$ cat src/rtl/mips8_pkg.sv
// Shared definitions for the 8-bit ALU issue front end: opcodes, FSM states,
// instruction field positions and datapath sizing.
package mips8_pkg;

    localparam int DATA_W = 8;
    localparam int NREGS  = 8;

    localparam logic [2:0] OP_ADD = 3'd0;
    localparam logic [2:0] OP_SUB = 3'd1;
    localparam logic [2:0] OP_AND = 3'd2;
    localparam logic [2:0] OP_OR  = 3'd3;
    localparam logic [2:0] OP_XOR = 3'd4;
    localparam logic [2:0] OP_LI  = 3'd7;

    localparam int OP_LSB  = 13;
    localparam int RD_LSB  = 10;
    localparam int RS_LSB  = 7;
    localparam int RT_LSB  = 4;
    localparam int IMM_LSB = 0;
    localparam int IMM_W   = 8;

    typedef enum logic [1:0] {
        ST_IDLE = 2'd0,
        ST_READ = 2'd1,
        ST_EXEC = 2'd2,
        ST_WB   = 2'd3
    } state_e;

    // Opcodes 5 and 6 are the only unassigned encodings.
    function automatic logic op_is_legal(input logic [2:0] op);
        return !((op == 3'd5) || (op == 3'd6));
    endfunction

endpackage

$ cat src/rtl/mips8_regfile.sv
// Register file: two operand read ports, one debug read port and one
// synchronous write port. r0 always reads as zero.
module mips8_regfile #(
    parameter int DATA_W = mips8_pkg::DATA_W,
    parameter int NREGS  = mips8_pkg::NREGS,
    parameter int ADDR_W = $clog2(NREGS)
) (
    input  logic              clk,
    input  logic              rst,
    input  logic [ADDR_W-1:0] rs_addr,
    output logic [DATA_W-1:0] rs_data,
    input  logic [ADDR_W-1:0] rt_addr,
    output logic [DATA_W-1:0] rt_data,
    input  logic [ADDR_W-1:0] dbg_addr,
    output logic [DATA_W-1:0] dbg_data,
    input  logic              wr_en,
    input  logic [ADDR_W-1:0] wr_addr,
    input  logic [DATA_W-1:0] wr_data
);

    logic [DATA_W-1:0] regs_q [NREGS];
    logic [DATA_W-1:0] regs_d [NREGS];

    always_comb begin
        regs_d = regs_q;
        if (wr_en && (wr_addr != '0)) begin
            regs_d[wr_addr] = wr_data;
        end
        regs_d[0] = '0;
    end

    always_ff @(posedge clk) begin
        if (rst) begin
            for (int i = 0; i < NREGS; i++) begin
                regs_q[i] <= '0;
            end
        end else begin
            regs_q <= regs_d;
        end
    end

    assign rs_data  = (rs_addr  == '0) ? '0 : regs_q[rs_addr];
    assign rt_data  = (rt_addr  == '0) ? '0 : regs_q[rt_addr];
    assign dbg_data = (dbg_addr == '0) ? '0 : regs_q[dbg_addr];

endmodule

$ cat src/rtl/alu_issue_ctrl.sv
// Issue sequencer for the combinational 8-bit ALU: accept, read operands,
// execute, write back. One instruction in flight, four cycles each.
module alu_issue_ctrl #(
    parameter int DATA_W = mips8_pkg::DATA_W,
    parameter int NREGS  = mips8_pkg::NREGS
) (
    input  logic              clk,
    input  logic              rst,
    input  logic              instr_valid,
    output logic              instr_ready,
    input  logic [15:0]       instr,
    output logic [DATA_W-1:0] alu_op1,
    output logic [DATA_W-1:0] alu_op2,
    output logic [2:0]        alu_func,
    input  logic [DATA_W-1:0] alu_result,
    output logic              done,
    output logic              illegal,
    input  logic [2:0]        dbg_addr,
    output logic [DATA_W-1:0] dbg_data
);
    // state   | meaning
    // IDLE    | ready for a new instruction
    // READ    | operands and func loaded toward the ALU
    // EXEC    | ALU result (or LI immediate) captured
    // WB      | write-back, done/illegal pulse
    import mips8_pkg::*;

    state_e            state_q, state_d;
    logic [15:0]       instr_q, instr_d;
    logic [DATA_W-1:0] op1_q, op1_d;
    logic [DATA_W-1:0] op2_q, op2_d;
    logic [2:0]        func_q, func_d;
    logic [DATA_W-1:0] res_q, res_d;
    logic              done_q, done_d;
    logic              illegal_q, illegal_d;

    logic [2:0]        op, rd, rs, rt;
    logic [DATA_W-1:0] imm;
    logic [DATA_W-1:0] rs_data, rt_data;
    logic              wr_en;

    assign op  = instr_q[OP_LSB +: 3];
    assign rd  = instr_q[RD_LSB +: 3];
    assign rs  = instr_q[RS_LSB +: 3];
    assign rt  = instr_q[RT_LSB +: 3];
    assign imm = DATA_W'(instr_q[IMM_LSB +: IMM_W]);

    // Reset on the same edge clears the file, so an aborted WB never lands.
    assign wr_en = (state_q == ST_WB) && op_is_legal(op) && (rd != 3'd0);

    mips8_regfile #(
        .DATA_W (DATA_W),
        .NREGS  (NREGS)
    ) u_regfile (
        .clk      (clk),
        .rst      (rst),
        .rs_addr  (rs),
        .rs_data  (rs_data),
        .rt_addr  (rt),
        .rt_data  (rt_data),
        .dbg_addr (dbg_addr),
        .dbg_data (dbg_data),
        .wr_en    (wr_en),
        .wr_addr  (rd),
        .wr_data  (res_q)
    );

    always_comb begin
        state_d   = state_q;
        instr_d   = instr_q;
        op1_d     = op1_q;
        op2_d     = op2_q;
        func_d    = func_q;
        res_d     = res_q;
        done_d    = 1'b0;
        illegal_d = 1'b0;
        case (state_q)
            ST_IDLE: begin
                if (instr_valid) begin
                    instr_d = instr;
                    state_d = ST_READ;
                end
            end
            ST_READ: begin
                op1_d   = rs_data;
                op2_d   = rt_data;
                func_d  = op;
                state_d = ST_EXEC;
            end
            ST_EXEC: begin
                res_d     = (op == OP_LI) ? imm : alu_result;
                done_d    = 1'b1;
                illegal_d = !op_is_legal(op);
                state_d   = ST_WB;
            end
            ST_WB: begin
                state_d = ST_IDLE;
            end
            default: begin
                state_d = ST_IDLE;
            end
        endcase
    end

    always_ff @(posedge clk) begin
        if (rst) begin
            state_q   <= ST_IDLE;
            instr_q   <= '0;
            op1_q     <= '0;
            op2_q     <= '0;
            func_q    <= '0;
            res_q     <= '0;
            done_q    <= 1'b0;
            illegal_q <= 1'b0;
        end else begin
            state_q   <= state_d;
            instr_q   <= instr_d;
            op1_q     <= op1_d;
            op2_q     <= op2_d;
            func_q    <= func_d;
            res_q     <= res_d;
            done_q    <= done_d;
            illegal_q <= illegal_d;
        end
    end

    assign instr_ready = (state_q == ST_IDLE);
    assign alu_op1     = op1_q;
    assign alu_op2     = op2_q;
    assign alu_func    = func_q;
    assign done        = done_q;
    assign illegal     = illegal_q;

endmodule

$ cat config.mk
export PLATFORM = asap7
export DESIGN_NAME = alu_issue_ctrl
export DESIGN_NICKNAME = d
export VERILOG_FILES = /design/src/rtl/mips8_pkg.sv /design/src/rtl/mips8_regfile.sv /design/src/rtl/alu_issue_ctrl.sv
export SDC_FILE = /design/constraint.sdc
export NUM_CORES = 1
export LEC_CHECK = 0
export BUFFER_PORTS_ARGS = -buffer_cell BUFx3_ASAP7_75t_R
export CELL_PAD_IN_SITES_DETAIL_PLACEMENT = 1
export CELL_PAD_IN_SITES_GLOBAL_PLACEMENT = 1
export CORE_ASPECT_RATIO = 1.5
export CORE_UTILIZATION = 31
export CORNER = TC
export DETAILED_ROUTE_END_ITERATION = 8
export HOLD_SLACK_MARGIN = 12.0
export PLACE_DENSITY = 0.61
export SLEW_MARGIN = 20
export SYNTH_ARGS = -nofsm -noshare
export SYNTH_HDL_FRONTEND = slang
export SYNTH_SLANG_ARGS = --single-unit
$ cat constraint.sdc
# times in ps, capacitances in fF
create_clock -name clk -period 340 [get_ports clk]
set_input_delay 17 -clock clk [delete_from_list [all_inputs] [get_ports clk]]
set_output_delay 17 -clock clk [all_outputs]
set_load 3 [all_outputs]
Word-level counts from Yosys, hierarchy flattened

Cells that the tools add are included.

Memory bits (writable): 0
Register bits: 103
Output and inout port bits: 30
ROM bits: 0
Memories: 0
Word-level logic and storage cells: 64
Bits in latches: 0
Input bits: 30

Shift-type cells: 0
Bitwise gates (word level): 5
Add/subtract/negate cells: 0
Muxes and demuxes: 19
Divide/modulo/power cells: 0
$mul: 0
$lt $le $gt $ge: 5
Eq/ne operators: 7
Reduce and logical (&&, ||, !) cells: 13

Operators with widths:

| kind                 | count |
|---|---|
| $mux W8              | 11 |
| $bmux W8 S3          | 3 |
| $bwmux W64           | 1 |
| $demux W8 S3         | 1 |
| $ge A4 B4 Y1 const B | 4 |
| $not A3 Y4           | 4 |
| $eq A3 B3 Y1 const B | 3 |
| $logic_not A3 Y1     | 3 |
| $pmux W2 S4          | 1 |
| $eq A2 B2 Y1 const B | 2 |
| $logic_and A1 B1 Y1  | 4 |
| $lt A4 B1 Y1 const B | 1 |
| $reduce_bool A3 Y1   | 1 |
| $eq A2 B1 Y1 const B | 1 |
| $logic_not A2 Y1     | 1 |
| $mux W2              | 1 |
| $ne A2 B2 Y1 const B | 1 |
| $reduce_and A2 Y1    | 1 |
| $reduce_or A2 Y1     | 1 |
| $logic_not A1 Y1     | 1 |
| $logic_or A1 B1 Y1   | 1 |
| $mux W1              | 1 |
| $not A1 Y1           | 1 |

Logic depth before layout (Yosys ltp)

Gate-level depths: netlist of the first run.

Depth in word-level cells: 6
Depth in mapped cells: 7
Gate-level depth less buffers: 4

By module

A second synthesis of the first run with hierarchy kept.

Cell total of the unflattened synthesis: 703
Area total of the unflattened synthesis: 90.848 µm²

By module, submodules not included:

| module         | area an instance (µm²) | instances | cells an instance | sequential area each (µm²) |
|---|---|---|---|---|
| mips8_regfile  | 61.367                 | 1         | 487               | 16.330 |
| alu_issue_ctrl | 29.481                 | 1         | 216               | 13.705 |

Least setup slack after synthesis of the first run

OpenSTA, ideal clock, no wires.

Kind: reg2reg
From: register instr_q[14]
To: register u_regfile.regs_q[39] in the netlist's numbering
Setup slack: 86.7 ps
Library setup time: 20.2 ps
Path buffers: 2
Stages on the path, launching flop included: 7
Arrival time: 233.2 ps
Data required time: 319.8 ps
Clock period less this slack: 253.3 ps
Cells stage by stage: DFFHQNx1 > XNOR2x1 > OA21x2 > BUFx3 > BUFx6f > NAND2x1 > OA211x2

Cells in the longest elaborated chain, start to end: 6
Elaborated cells on any way between the ends: 7
Classes of those cells: eq/ne (2); reduce/logical (5)

Ends and longest elaborated chain:

| item                                | line                  | source |
|---|---|---|
| start, declared                     | alu_issue_ctrl.sv:29  | `logic [15:0] instr_q, instr_d;` |
| start signal, assigned              | alu_issue_ctrl.sv:117 | `instr_q <= instr_d;` |
| $eq A3 B3 Y1                        | mips8_pkg.sv:31       | `return !((op == 3'd5) \|\| (op == 3'd6));` |
| $logic_or A1 B1 Y1 *                | mips8_pkg.sv:31       |  |
| $logic_not A1 Y1 *                  | n/a                   |  |
| $logic_and A1 B1 Y1 * (2 in series) | alu_issue_ctrl.sv:49  | `assign wr_en = (state_q == ST_WB) && op_is_legal(op) && (rd != 3'd0);` |
| $logic_and A1 B1 Y1 *               | mips8_regfile.sv:26   | `if (wr_en && (wr_addr != '0)) begin` |
| end signal, assigned                | mips8_regfile.sv:38   | `regs_q <= regs_d;` |
| end, declared                       | mips8_regfile.sv:21   | `logic [DATA_W-1:0] regs_q [NREGS];` |

Mark *: on every way between the ends. The rest lies on a longest branch, timed or not.
A chain may end at the register's enable or synchronous reset.

Final worst setup path of the first run

From: register state_q[1]
To: register u_regfile.regs_q[20] in the netlist's numbering

Cells in the longest elaborated chain, start to end: 4

Ends and longest elaborated chain:

| item                              | line                  | source |
|---|---|---|
| start, declared                   | alu_issue_ctrl.sv:28  | `state_e state_q, state_d;` |
| start signal, assigned            | alu_issue_ctrl.sv:116 | `state_q <= state_d;` |
| $eq A2 B2 Y1                      | alu_issue_ctrl.sv:49  |  |
| $logic_and A1 B1 Y1 (2 in series) | alu_issue_ctrl.sv:49  |  |
| $logic_and A1 B1 Y1               | mips8_regfile.sv:26   |  |

Every way passes these cells.

==> impl_metrics.yaml, run 1 <==
run_status:
  status: "completed"
route:
  vias_per_cell: 7.265
  route.m3.wl_um: 1495
  vias: 6778
  wl_m2_um: 893
  drc_errors: 0
  drt_wl_total_um: 2540
  final_antenna_net_count: 0
  drt_first_iter_violations: 168
  dr_wl_m4_um: 114
  firstDrtPassIters: 4
  routedWlPerCell_um: 2.722
power_and_ir_drop:
  switching_share: 0.2911
  power_mw: 0.7915
  clkPwrFrac: 0.282
  p_switching_mw: 0.2304
  p_per_area_nw_per_um2: 8139
  ir_drop_mv: 2.484
  combPwrFrac: 0.226
  p_leak_nw: 89.74
  cell_internal_pwr_mw: 0.5610
  seqPwrFrac: 0.492
sta:
  skew_ps: 5.410
  fmax_ghz: 3.339
  period_share: 0.8810
  grt_setup_unrepaired: "false"
  setup_violations: 0
  slew_headroom: 0.5336
  final.setup.tns_ps: 0
  slew_viol_final: 0
  finalHoldViolations: 0
  worst_slew_pin_slew_ps: 149.3
  period_needed_ps: 299.5
worst_setup_path:
  worst-path-buf-inv: 0
  r2r_start: "state_q[1]"
  arrival_ps: 362
  crit_type: "reg2reg"
  cp_max_fo: 18
  r2r_setup_slack_ps: 40
  timing.rr.end: "u_regfile.regs_q[20]"
  critical_path.top_delay_family: "simple AND/OR/NAND/NOR gates"
  worst_setup_path_end_kind: "register"
  worstPathCellList: "NOR2x1, AND3x1, NAND2x1, OA211x2"
  slowest_stage: "AND3x1"
  startpoint_type: "register"
  critical_path_required_ps: 403
  critical-path-max-stage-delay_ps: 83
  r2r_cells: 4
floorplanning:
  dieArea_um2: 343.7
  fp.coreArea_um2: 268.7
  io_pins: 60
  rows: 74
  die_x_um: 15.48
  die_h_um: 22.21
  start_util: 0.3143
finish:
  fin_nets: 810
  area_growth_pct: 15.18
  finalNonFillerCells: 933
  final_cell_area_um2: 97.25
  n_antenna_cell: 0
  seq_area_um2: 30.06
  utilization: 0.3620
  fill_cells: 1626
  drive_gt1_frac: 0.4025
  multi_input_area_um2: 45.77
synthesis:
  yosysTopAreaCell: "DFFHQNx1"
  synthDistinctLibCells: 25
  ys.flop_type: "DFFHQNx1"
  async_flop_share: 0
  post-synth-top-count-cell: "OA211x2"
  ys_seq_area_frac: 0.3557
  ys_ff_latch: 103
  syn_area_um2: 84.43
  yosys_warnings: 1
  synthTopCellsByCount: "OA211x2, DFFHQNx1, NAND2x1"
  avgSynthCellArea_um2: 0.1234
  post-synth-top-area-fraction: 0.3557
  synth_nets: 714
  syn_inst: 684
  synthTopCellsByArea: "DFFHQNx1, OA211x2, NAND2x1"
worst_hold_path:
  worstHoldStart: "rst"
  hold_path_class: "in2reg"
  hold_path_depth: 6
  holdPathEnd: "illegal"
clock_network:
  clk_pin_slew_ps: 30
  clk_latency_ps: 68
  cts_buffers: 9
  clockBufferDepth: 2
  cts_max_level: 3
  root_buffer: "BUFx4"
  cts.sinks: 103
  cts_tree: "built"
  postCtsSetupRepairBufs: 0
global_route:
  grt_pass1_vias: 6556
  grtUsageTotal: 0.08976
  grt_max_degree: 63
  grt_first_pass_wirelength_um: 3748
  overflow: 0
placement:
  place_area_um2: 90.18
  gp_congestion: 0.5842
  port_buffers: 59
  dp.cells: 847
  dp_hpwl_um: 1922
flow_run:
  drv_cap: 0
[what timing repair did]
action	4_1_cts	5_1_grt
gates resized for setup	0	0
endpoints found under the hold margin	40	0
hold buffers	70	0
[how the worst max path moves through the flow]
stage                      startpoint              endpoint  slack, ps  cells after the start
final                      state_q[1]  u_regfile.regs_q[20]         40                      4
after global routing       state_q[0]  u_regfile.regs_q[20]         27                      4
after CTS                  state_q[1]  u_regfile.regs_q[20]         41                      4
after detailed placement   state_q[1]  u_regfile.regs_q[20]         46                      4
after global placement     state_q[0]  u_regfile.regs_q[23]         56                      4
after floorplan           instr_q[14]  u_regfile.regs_q[39]         87                      6
[logic make-up after synthesis]
group / synth area share
compound gates: 0.3379
xor+xnor: 0.004144
flops: 0.3557
simple gates: 0.2000
buf+inv: 0.1022
[registers in the layout, summed over array words and instances, names as in the netlist]
signal and cells:
alu_func 3, alu_op1 8, alu_op2 8, done 1
illegal 1, instr_q 16, res_q 8, state_q 2
u_regfile.regs_q 56
[final cells by class]
class                           count  area share
Clock buffer                       15     0.01949
Clock inverter                      1   0.0007496
Inverter                           86     0.03868
Multi-Input combinational cell    439      0.4706
Sequential cell                   103      0.3091
Tap cell                          148     0.04438
Timing Repair Buffer              141      0.1169
[through the flow]
step | worst slack (ps) | hold WS, ps
floorplan | 86.68 | 36.40
global placement | 56.03 | 45.90
detailed placement | 45.93 | 45.88
CTS | 41.26 | 17.42
global route | 27.40 | 19.02
finish | 40.47 | 21.75
[worst reg2reg max path, stage by stage, from the launching register on]
cell and delay [ps]:
DFFHQNx1 82, NOR2x1 30, AND3x1 83, NAND2x1 51, OA211x2 48
[power groups by stage]
stage               registers [mW]  logic, mW  clock network, mW
finish                       0.389      0.179              0.223
global route                 0.390      0.186              0.235
CTS                          0.389      0.178              0.224
detailed placement           0.405      0.162                  0
global placement             0.405      0.160                  0
floorplan                    0.400      0.133                  0
[layer usage]
metal  share of wire  GRT usage  vias up
M7                 0          0        -
M6                 0          0        0
M5             0.015    0.01766        0
M4             0.045    0.01697       35
M3              0.59     0.2264      271
M2              0.35     0.1655     3850
M1                 -          -     2622
[cell usage in the layout (no fill, tap or decap), types with 2 or more instances in the layout]
cell type and n:
BUFx2 73, AND2x2 12, OR2x2 6, OA211x2 126, OR4x1 2, BUFx3 70, OAI21x1 8, OR3x1 33
DFFHQNx1 101, AO21x1 54, AOI211x1 23, OA21x2 11, NAND2x1 89, AO221x1 8, INVx1 86, DFFHQNx2 2
AO32x1 16, BUFx4 9, AND3x1 36, NOR2x1 10, NAND2x2 2
(Power assumes the default switching activity.)
==> run 2: changes to the inputs <==
- CTS_BUF_LIST: unset -> BUFx8_ASAP7_75t_R
==> impl_metrics.yaml, run 2 (synthesized netlist as in run 1, its figures left out) <==
run_status:
  status: "completed"
route:
  firstDrtPassIters: 4
  routedWlPerCell_um: 2.778
  drt_wl_total_um: 2514
  final_antenna_net_count: 0
  route.m3.wl_um: 1477
  wl_m2_um: 871
  drt_first_iter_violations: 162
  highest_layer: "M5"
  vias_per_cell: 7.333
  dr_wl_m4_um: 129
  drc_errors: 0
  vias: 6636
power_and_ir_drop:
  ir_drop_mv: 2.499
  p_per_area_nw_per_um2: 8284
  clkPwrFrac: 0.289
  p_leak_nw: 87.58
  combPwrFrac: 0.216
  p_switching_mw: 0.2322
  switching_share: 0.2941
  cell_internal_pwr_mw: 0.5575
  seqPwrFrac: 0.495
sta:
  finalHoldViolations: 0
  period_needed_ps: 299.5
  setup_violations: 0
  worst_slew_pin_slew_ps: 146.4
  final.setup.tns_ps: 0
  grt_setup_unrepaired: "false"
  fmax_ghz: 3.339
  slew_viol_final: 0
  period_share: 0.8808
  slew_headroom: 0.5426
  skew_ps: 4.276
worst_setup_path:
  arrival_ps: 350
  worst_setup_path_end_kind: "register"
  startpoint_type: "register"
  critical_path_required_ps: 391
  r2r_setup_slack_ps: 41
  crit_type: "reg2reg"
  cp_max_fo: 18
flow_run:
  drv_cap: 0
clock_network:
  postCtsSetupRepairBufs: 0
  root_buffer: "BUFx8"
  cts.sinks: 103
  cts_tree: "built"
  clockBufferDepth: 2
  clk_pin_slew_ps: 20
  clk_latency_ps: 58
  cts_max_level: 3
  cts_buffers: 9
floorplanning:
  die_h_um: 22.21
  start_util: 0.3143
  dieArea_um2: 343.7
  io_pins: 60
  rows: 74
  die_x_um: 15.48
  fp.coreArea_um2: 268.7
placement:
  dp_hpwl_um: 1922
  port_buffers: 59
  gp_congestion: 0.5842
  place_area_um2: 90.18
finish:
  drive_gt1_frac: 0.3765
  utilization: 0.3549
  final_common_cell: "OA211x2"
  final_cell_mix: "OA211x2, DFFHQNx1, INVx1, NAND2x1, BUFx3"
  area_growth_pct: 12.92
  final_cell_area_um2: 95.34
  largest_reg_flops: 56
  fin_nets: 782
  regMostFlops: "u_regfile.regs_q"
  n_antenna_cell: 0
  biggestRegsByFlops: "u_regfile.regs_q (56), instr_q (16)"
global_route:
  grt_first_pass_wirelength_um: 3682
  grt_pass1_vias: 6431
  grt_max_degree: 63
  grtUsageTotal: 0.08841
  overflow: 0
worst_hold_path:
  hold_path_class: "in2reg"
## run 2: cell count changes in the layout (fill, tap and decap cells not counted), sizes merged
cell  delta
BUF     -33
INV      +5
## run 2: cell type report
class                           instances  area [µm²]
Clock buffer                           10       1.750
Clock inverter                          6      0.3499
Fill cell                            1601       173.3
Inverter                               86       3.762
Multi-Input combinational cell        439       45.77
Sequential cell                       103       30.06
Tap cell                              148       4.316
Timing Repair Buffer                  113       9.331
## run 2: path summary, 6_finish.rpt
path | start | endpoint | cells after the start
worst max-delay path | state_q[1] | u_regfile.regs_q[20] | 4
worst max register to register | state_q[1] | u_regfile.regs_q[20] | 4
worst min-delay path | rst | u_regfile.regs_q[26] | 3
worst min register to register | res_q[7] | res_q[7] | 1
## run 2: worst max-delay path, cell delays in order, from the launching register on
cell,delay [ps]
DFFHQNx1,79
NOR2x1,30
AND3x1,83
NAND2x1,48
OA211x2,47
## run 2: stage by stage
step                setup slack, ps  hold WS, ps  power, mW  std cells
global placement              56.03        45.90     0.5646        847
global route                  29.78        15.74     0.8093        905
detailed placement            45.93        45.88     0.5667        847
CTS                           42.59        14.44     0.7915        905
floorplan                     86.68        36.40     0.5328        684
finish                        40.53        14.37     0.7898        905
## run 2: repair_timing
item	4_1_cts	5_1_grt
gates resized for setup	0	0
hold buffers	42	0
endpoints found under the hold margin	39	0
## run 2: power groups by stage
stage,sequential [mW],clock [mW],combinational [mW]
after floorplan,0.400,0,0.133
after global placement,0.405,0,0.160
after detailed placement,0.405,0,0.162
after CTS,0.392,0.230,0.170
after global routing,0.391,0.241,0.177
final,0.391,0.228,0.171
## run 2: layer usage
| layer | vias to the layer above | global-route usage |
|---|---|---|
| M7 | - | 0 |
| M6 | 0 | 0 |
| M5 | 0 | 0.01694 |
| M4 | 36 | 0.02037 |
| M3 | 293 | 0.2213 |
| M2 | 3740 | 0.1620 |
| M1 | 2567 | - |
==> run 3: changes to the inputs <==
- CORE_MARGIN: unset -> 1.5
- SLEW_MARGIN: 20 -> unset
==> impl_metrics.yaml, run 3 (synthesized netlist as in run 1, its figures left out) <==
route:
  drt_first_iter_violations: 216
  firstDrtPassIters: 4
  drt_wl_total_um: 2494
  routedWlPerCell_um: 2.747
  vias: 6552
  final_antenna_net_count: 0
  drc_errors: 0
  vias_per_cell: 7.216
worst_hold_path:
  hold_path_class: "in2reg"
  worstHoldStart: "rst"
  hold_path_depth: 3
sta:
  fmax_ghz: 3.341
  grt_setup_unrepaired: "false"
  slew_headroom: 0.5202
  worst_slew_pin_slew_ps: 153.5
  period_needed_ps: 299.3
  skew_ps: 3.827
  final.setup.tns_ps: 0
  hold_slack_ps: 15.68
  finalHoldViolations: 0
  slew_viol_final: 0
  period_share: 0.8803
  setup_violations: 0
clock_network:
  clk_latency_ps: 57
  postCtsResizedCells: 0
  clockBufferDepth: 2
  cts_tree: "built"
  clk_pin_slew_ps: 20
  cts_max_level: 3
  cts_buffers: 9
  root_buffer: "BUFx8"
  cts.sinks: 103
floorplanning:
  start_util: 0.3143
  die_h_um: 23.21
  io_pins: 60
  rows: 74
  fp.coreArea_um2: 268.7
  die_x_um: 16.48
  dieArea_um2: 382.4
finish:
  final_cell_mix: "OA211x2, DFFHQNx1, NAND2x1, INVx1, BUFx3"
  utilization: 0.3568
  regMostFlops: "u_regfile.regs_q"
  largest_reg_flops: 56
  area_growth_pct: 13.54
  seq_area_um2: 30.06
  fin_nets: 785
  drive_gt1_frac: 0.3816
  fill_cells: 1600
  multi_input_area_um2: 45.77
  finalNonFillerCells: 908
  biggestRegsByFlops: "u_regfile.regs_q (56), instr_q (16)"
  n_antenna_cell: 0
  final_common_cell: "OA211x2"
global_route:
  grt_max_degree: 41
  overflow: 0
  grt_first_pass_wirelength_um: 3662
  m2_usage: 0.1494
  grtUsageTotal: 0.07907
  use_m3: 0.1918
  grt_use_m4: 0.01591
  busiest_layer: "M3"
  grt_pass1_vias: 6318
power_and_ir_drop:
  p_leak_nw: 88.57
  cell_internal_pwr_mw: 0.5614
  p_per_area_nw_per_um2: 8320
  combPwrFrac: 0.215
  ir_drop_mv: 2.267
  clkPwrFrac: 0.294
  p_switching_mw: 0.2361
  switching_share: 0.2960
  seqPwrFrac: 0.491
worst_setup_path:
  r2r_cells: 4
  crit_end: "u_regfile.regs_q[18]"
  startpoint: "state_q[1]"
  cp_max_fo: 18
  crit_type: "reg2reg"
  critical_path_required_ps: 391
  timing.rr.end: "u_regfile.regs_q[18]"
  critical-path-max-stage-delay_ps: 84
  r2r_start: "state_q[1]"
  worst_setup_path_end_kind: "register"
  slowest_stage: "AND3x1"
  arrival_ps: 350
  startpoint_type: "register"
  r2r_setup_slack_ps: 41
  worstPathCellList: "NOR2x1, AND3x1, NAND2x1, OA211x2"
placement:
  dp.cells: 850
  dp_hpwl_um: 1973
  port_buffers: 59
  gp_congestion: 0.5879
run_status:
  status: "completed"
flow_run:
  drv_cap: 0
[run 3: changes by cell type in the layout (fill, tap and decap cells not counted)]
cell	change
INVx6	+1
INVx3	+2
INVx4	-1
INVx1	-2
BUFx6f	+3
[run 3: repair_timing]
| item | 4_1_cts | 5_1_grt |
|---|---|---|
| hold endpoints to repair | 25 | 0 |
| hold buffers | 42 | 0 |
| setup buffers | 0 | 0 |
[run 3: per-stage QoR]
stage | setup WS (ps) | cell area [µm²] | total power, mW
CTS | 45.93 | 95.86 | 0.7999
global route | 33.56 | 95.86 | 0.8177
global placement | 55.45 | 90.61 | 0.5670
detailed placement | 47.07 | 90.61 | 0.5693
floorplan | 86.68 | 84.43 | 0.5328
finish | 40.71 | 95.86 | 0.7975
[run 3: area by class of cell]
type / count / area share
Timing Repair Buffer: 116 / 0.1019
Clock inverter: 6 / 0.004563
Multi-Input combinational cell: 439 / 0.4774
Tap cell: 148 / 0.04502
Clock buffer: 10 / 0.01825
Inverter: 86 / 0.03924
Sequential cell: 103 / 0.3136
[run 3: layer usage]
| layer | part of all wire | routed length (µm) |
|---|---|---|
| M2 | 0.35 | 877 |
| M5 | 0.024 | 61 |
| M7 | 0 | 0 |
| M4 | 0.049 | 123 |
| M6 | 0 | 0 |
| M3 | 0.57 | 1432 |
[run 3: worst min path at each step]
stage                 endpoint  slack (ps)
floorplan           instr_q[2]          36
global route          res_q[3]          15
finish                res_q[5]          16
detailed placement  instr_q[8]          47
CTS                   res_q[5]          14
global placement    instr_q[8]          47
[run 3: worst max-delay path, delay by kind of cell, from the launching register on]
kind | cells | cell delay [ps]
flops | 1 | 79
compound gates | 1 | 47
simple gates | 3 | 163
[run 3: power by group through the flow]
stage | logic (mW) | registers (mW) | clock network (mW)
global placement | 0.161 | 0.406 | 0
global route | 0.179 | 0.392 | 0.246
floorplan | 0.133 | 0.400 | 0
CTS | 0.172 | 0.392 | 0.236
finish | 0.171 | 0.392 | 0.235
detailed placement | 0.163 | 0.406 | 0
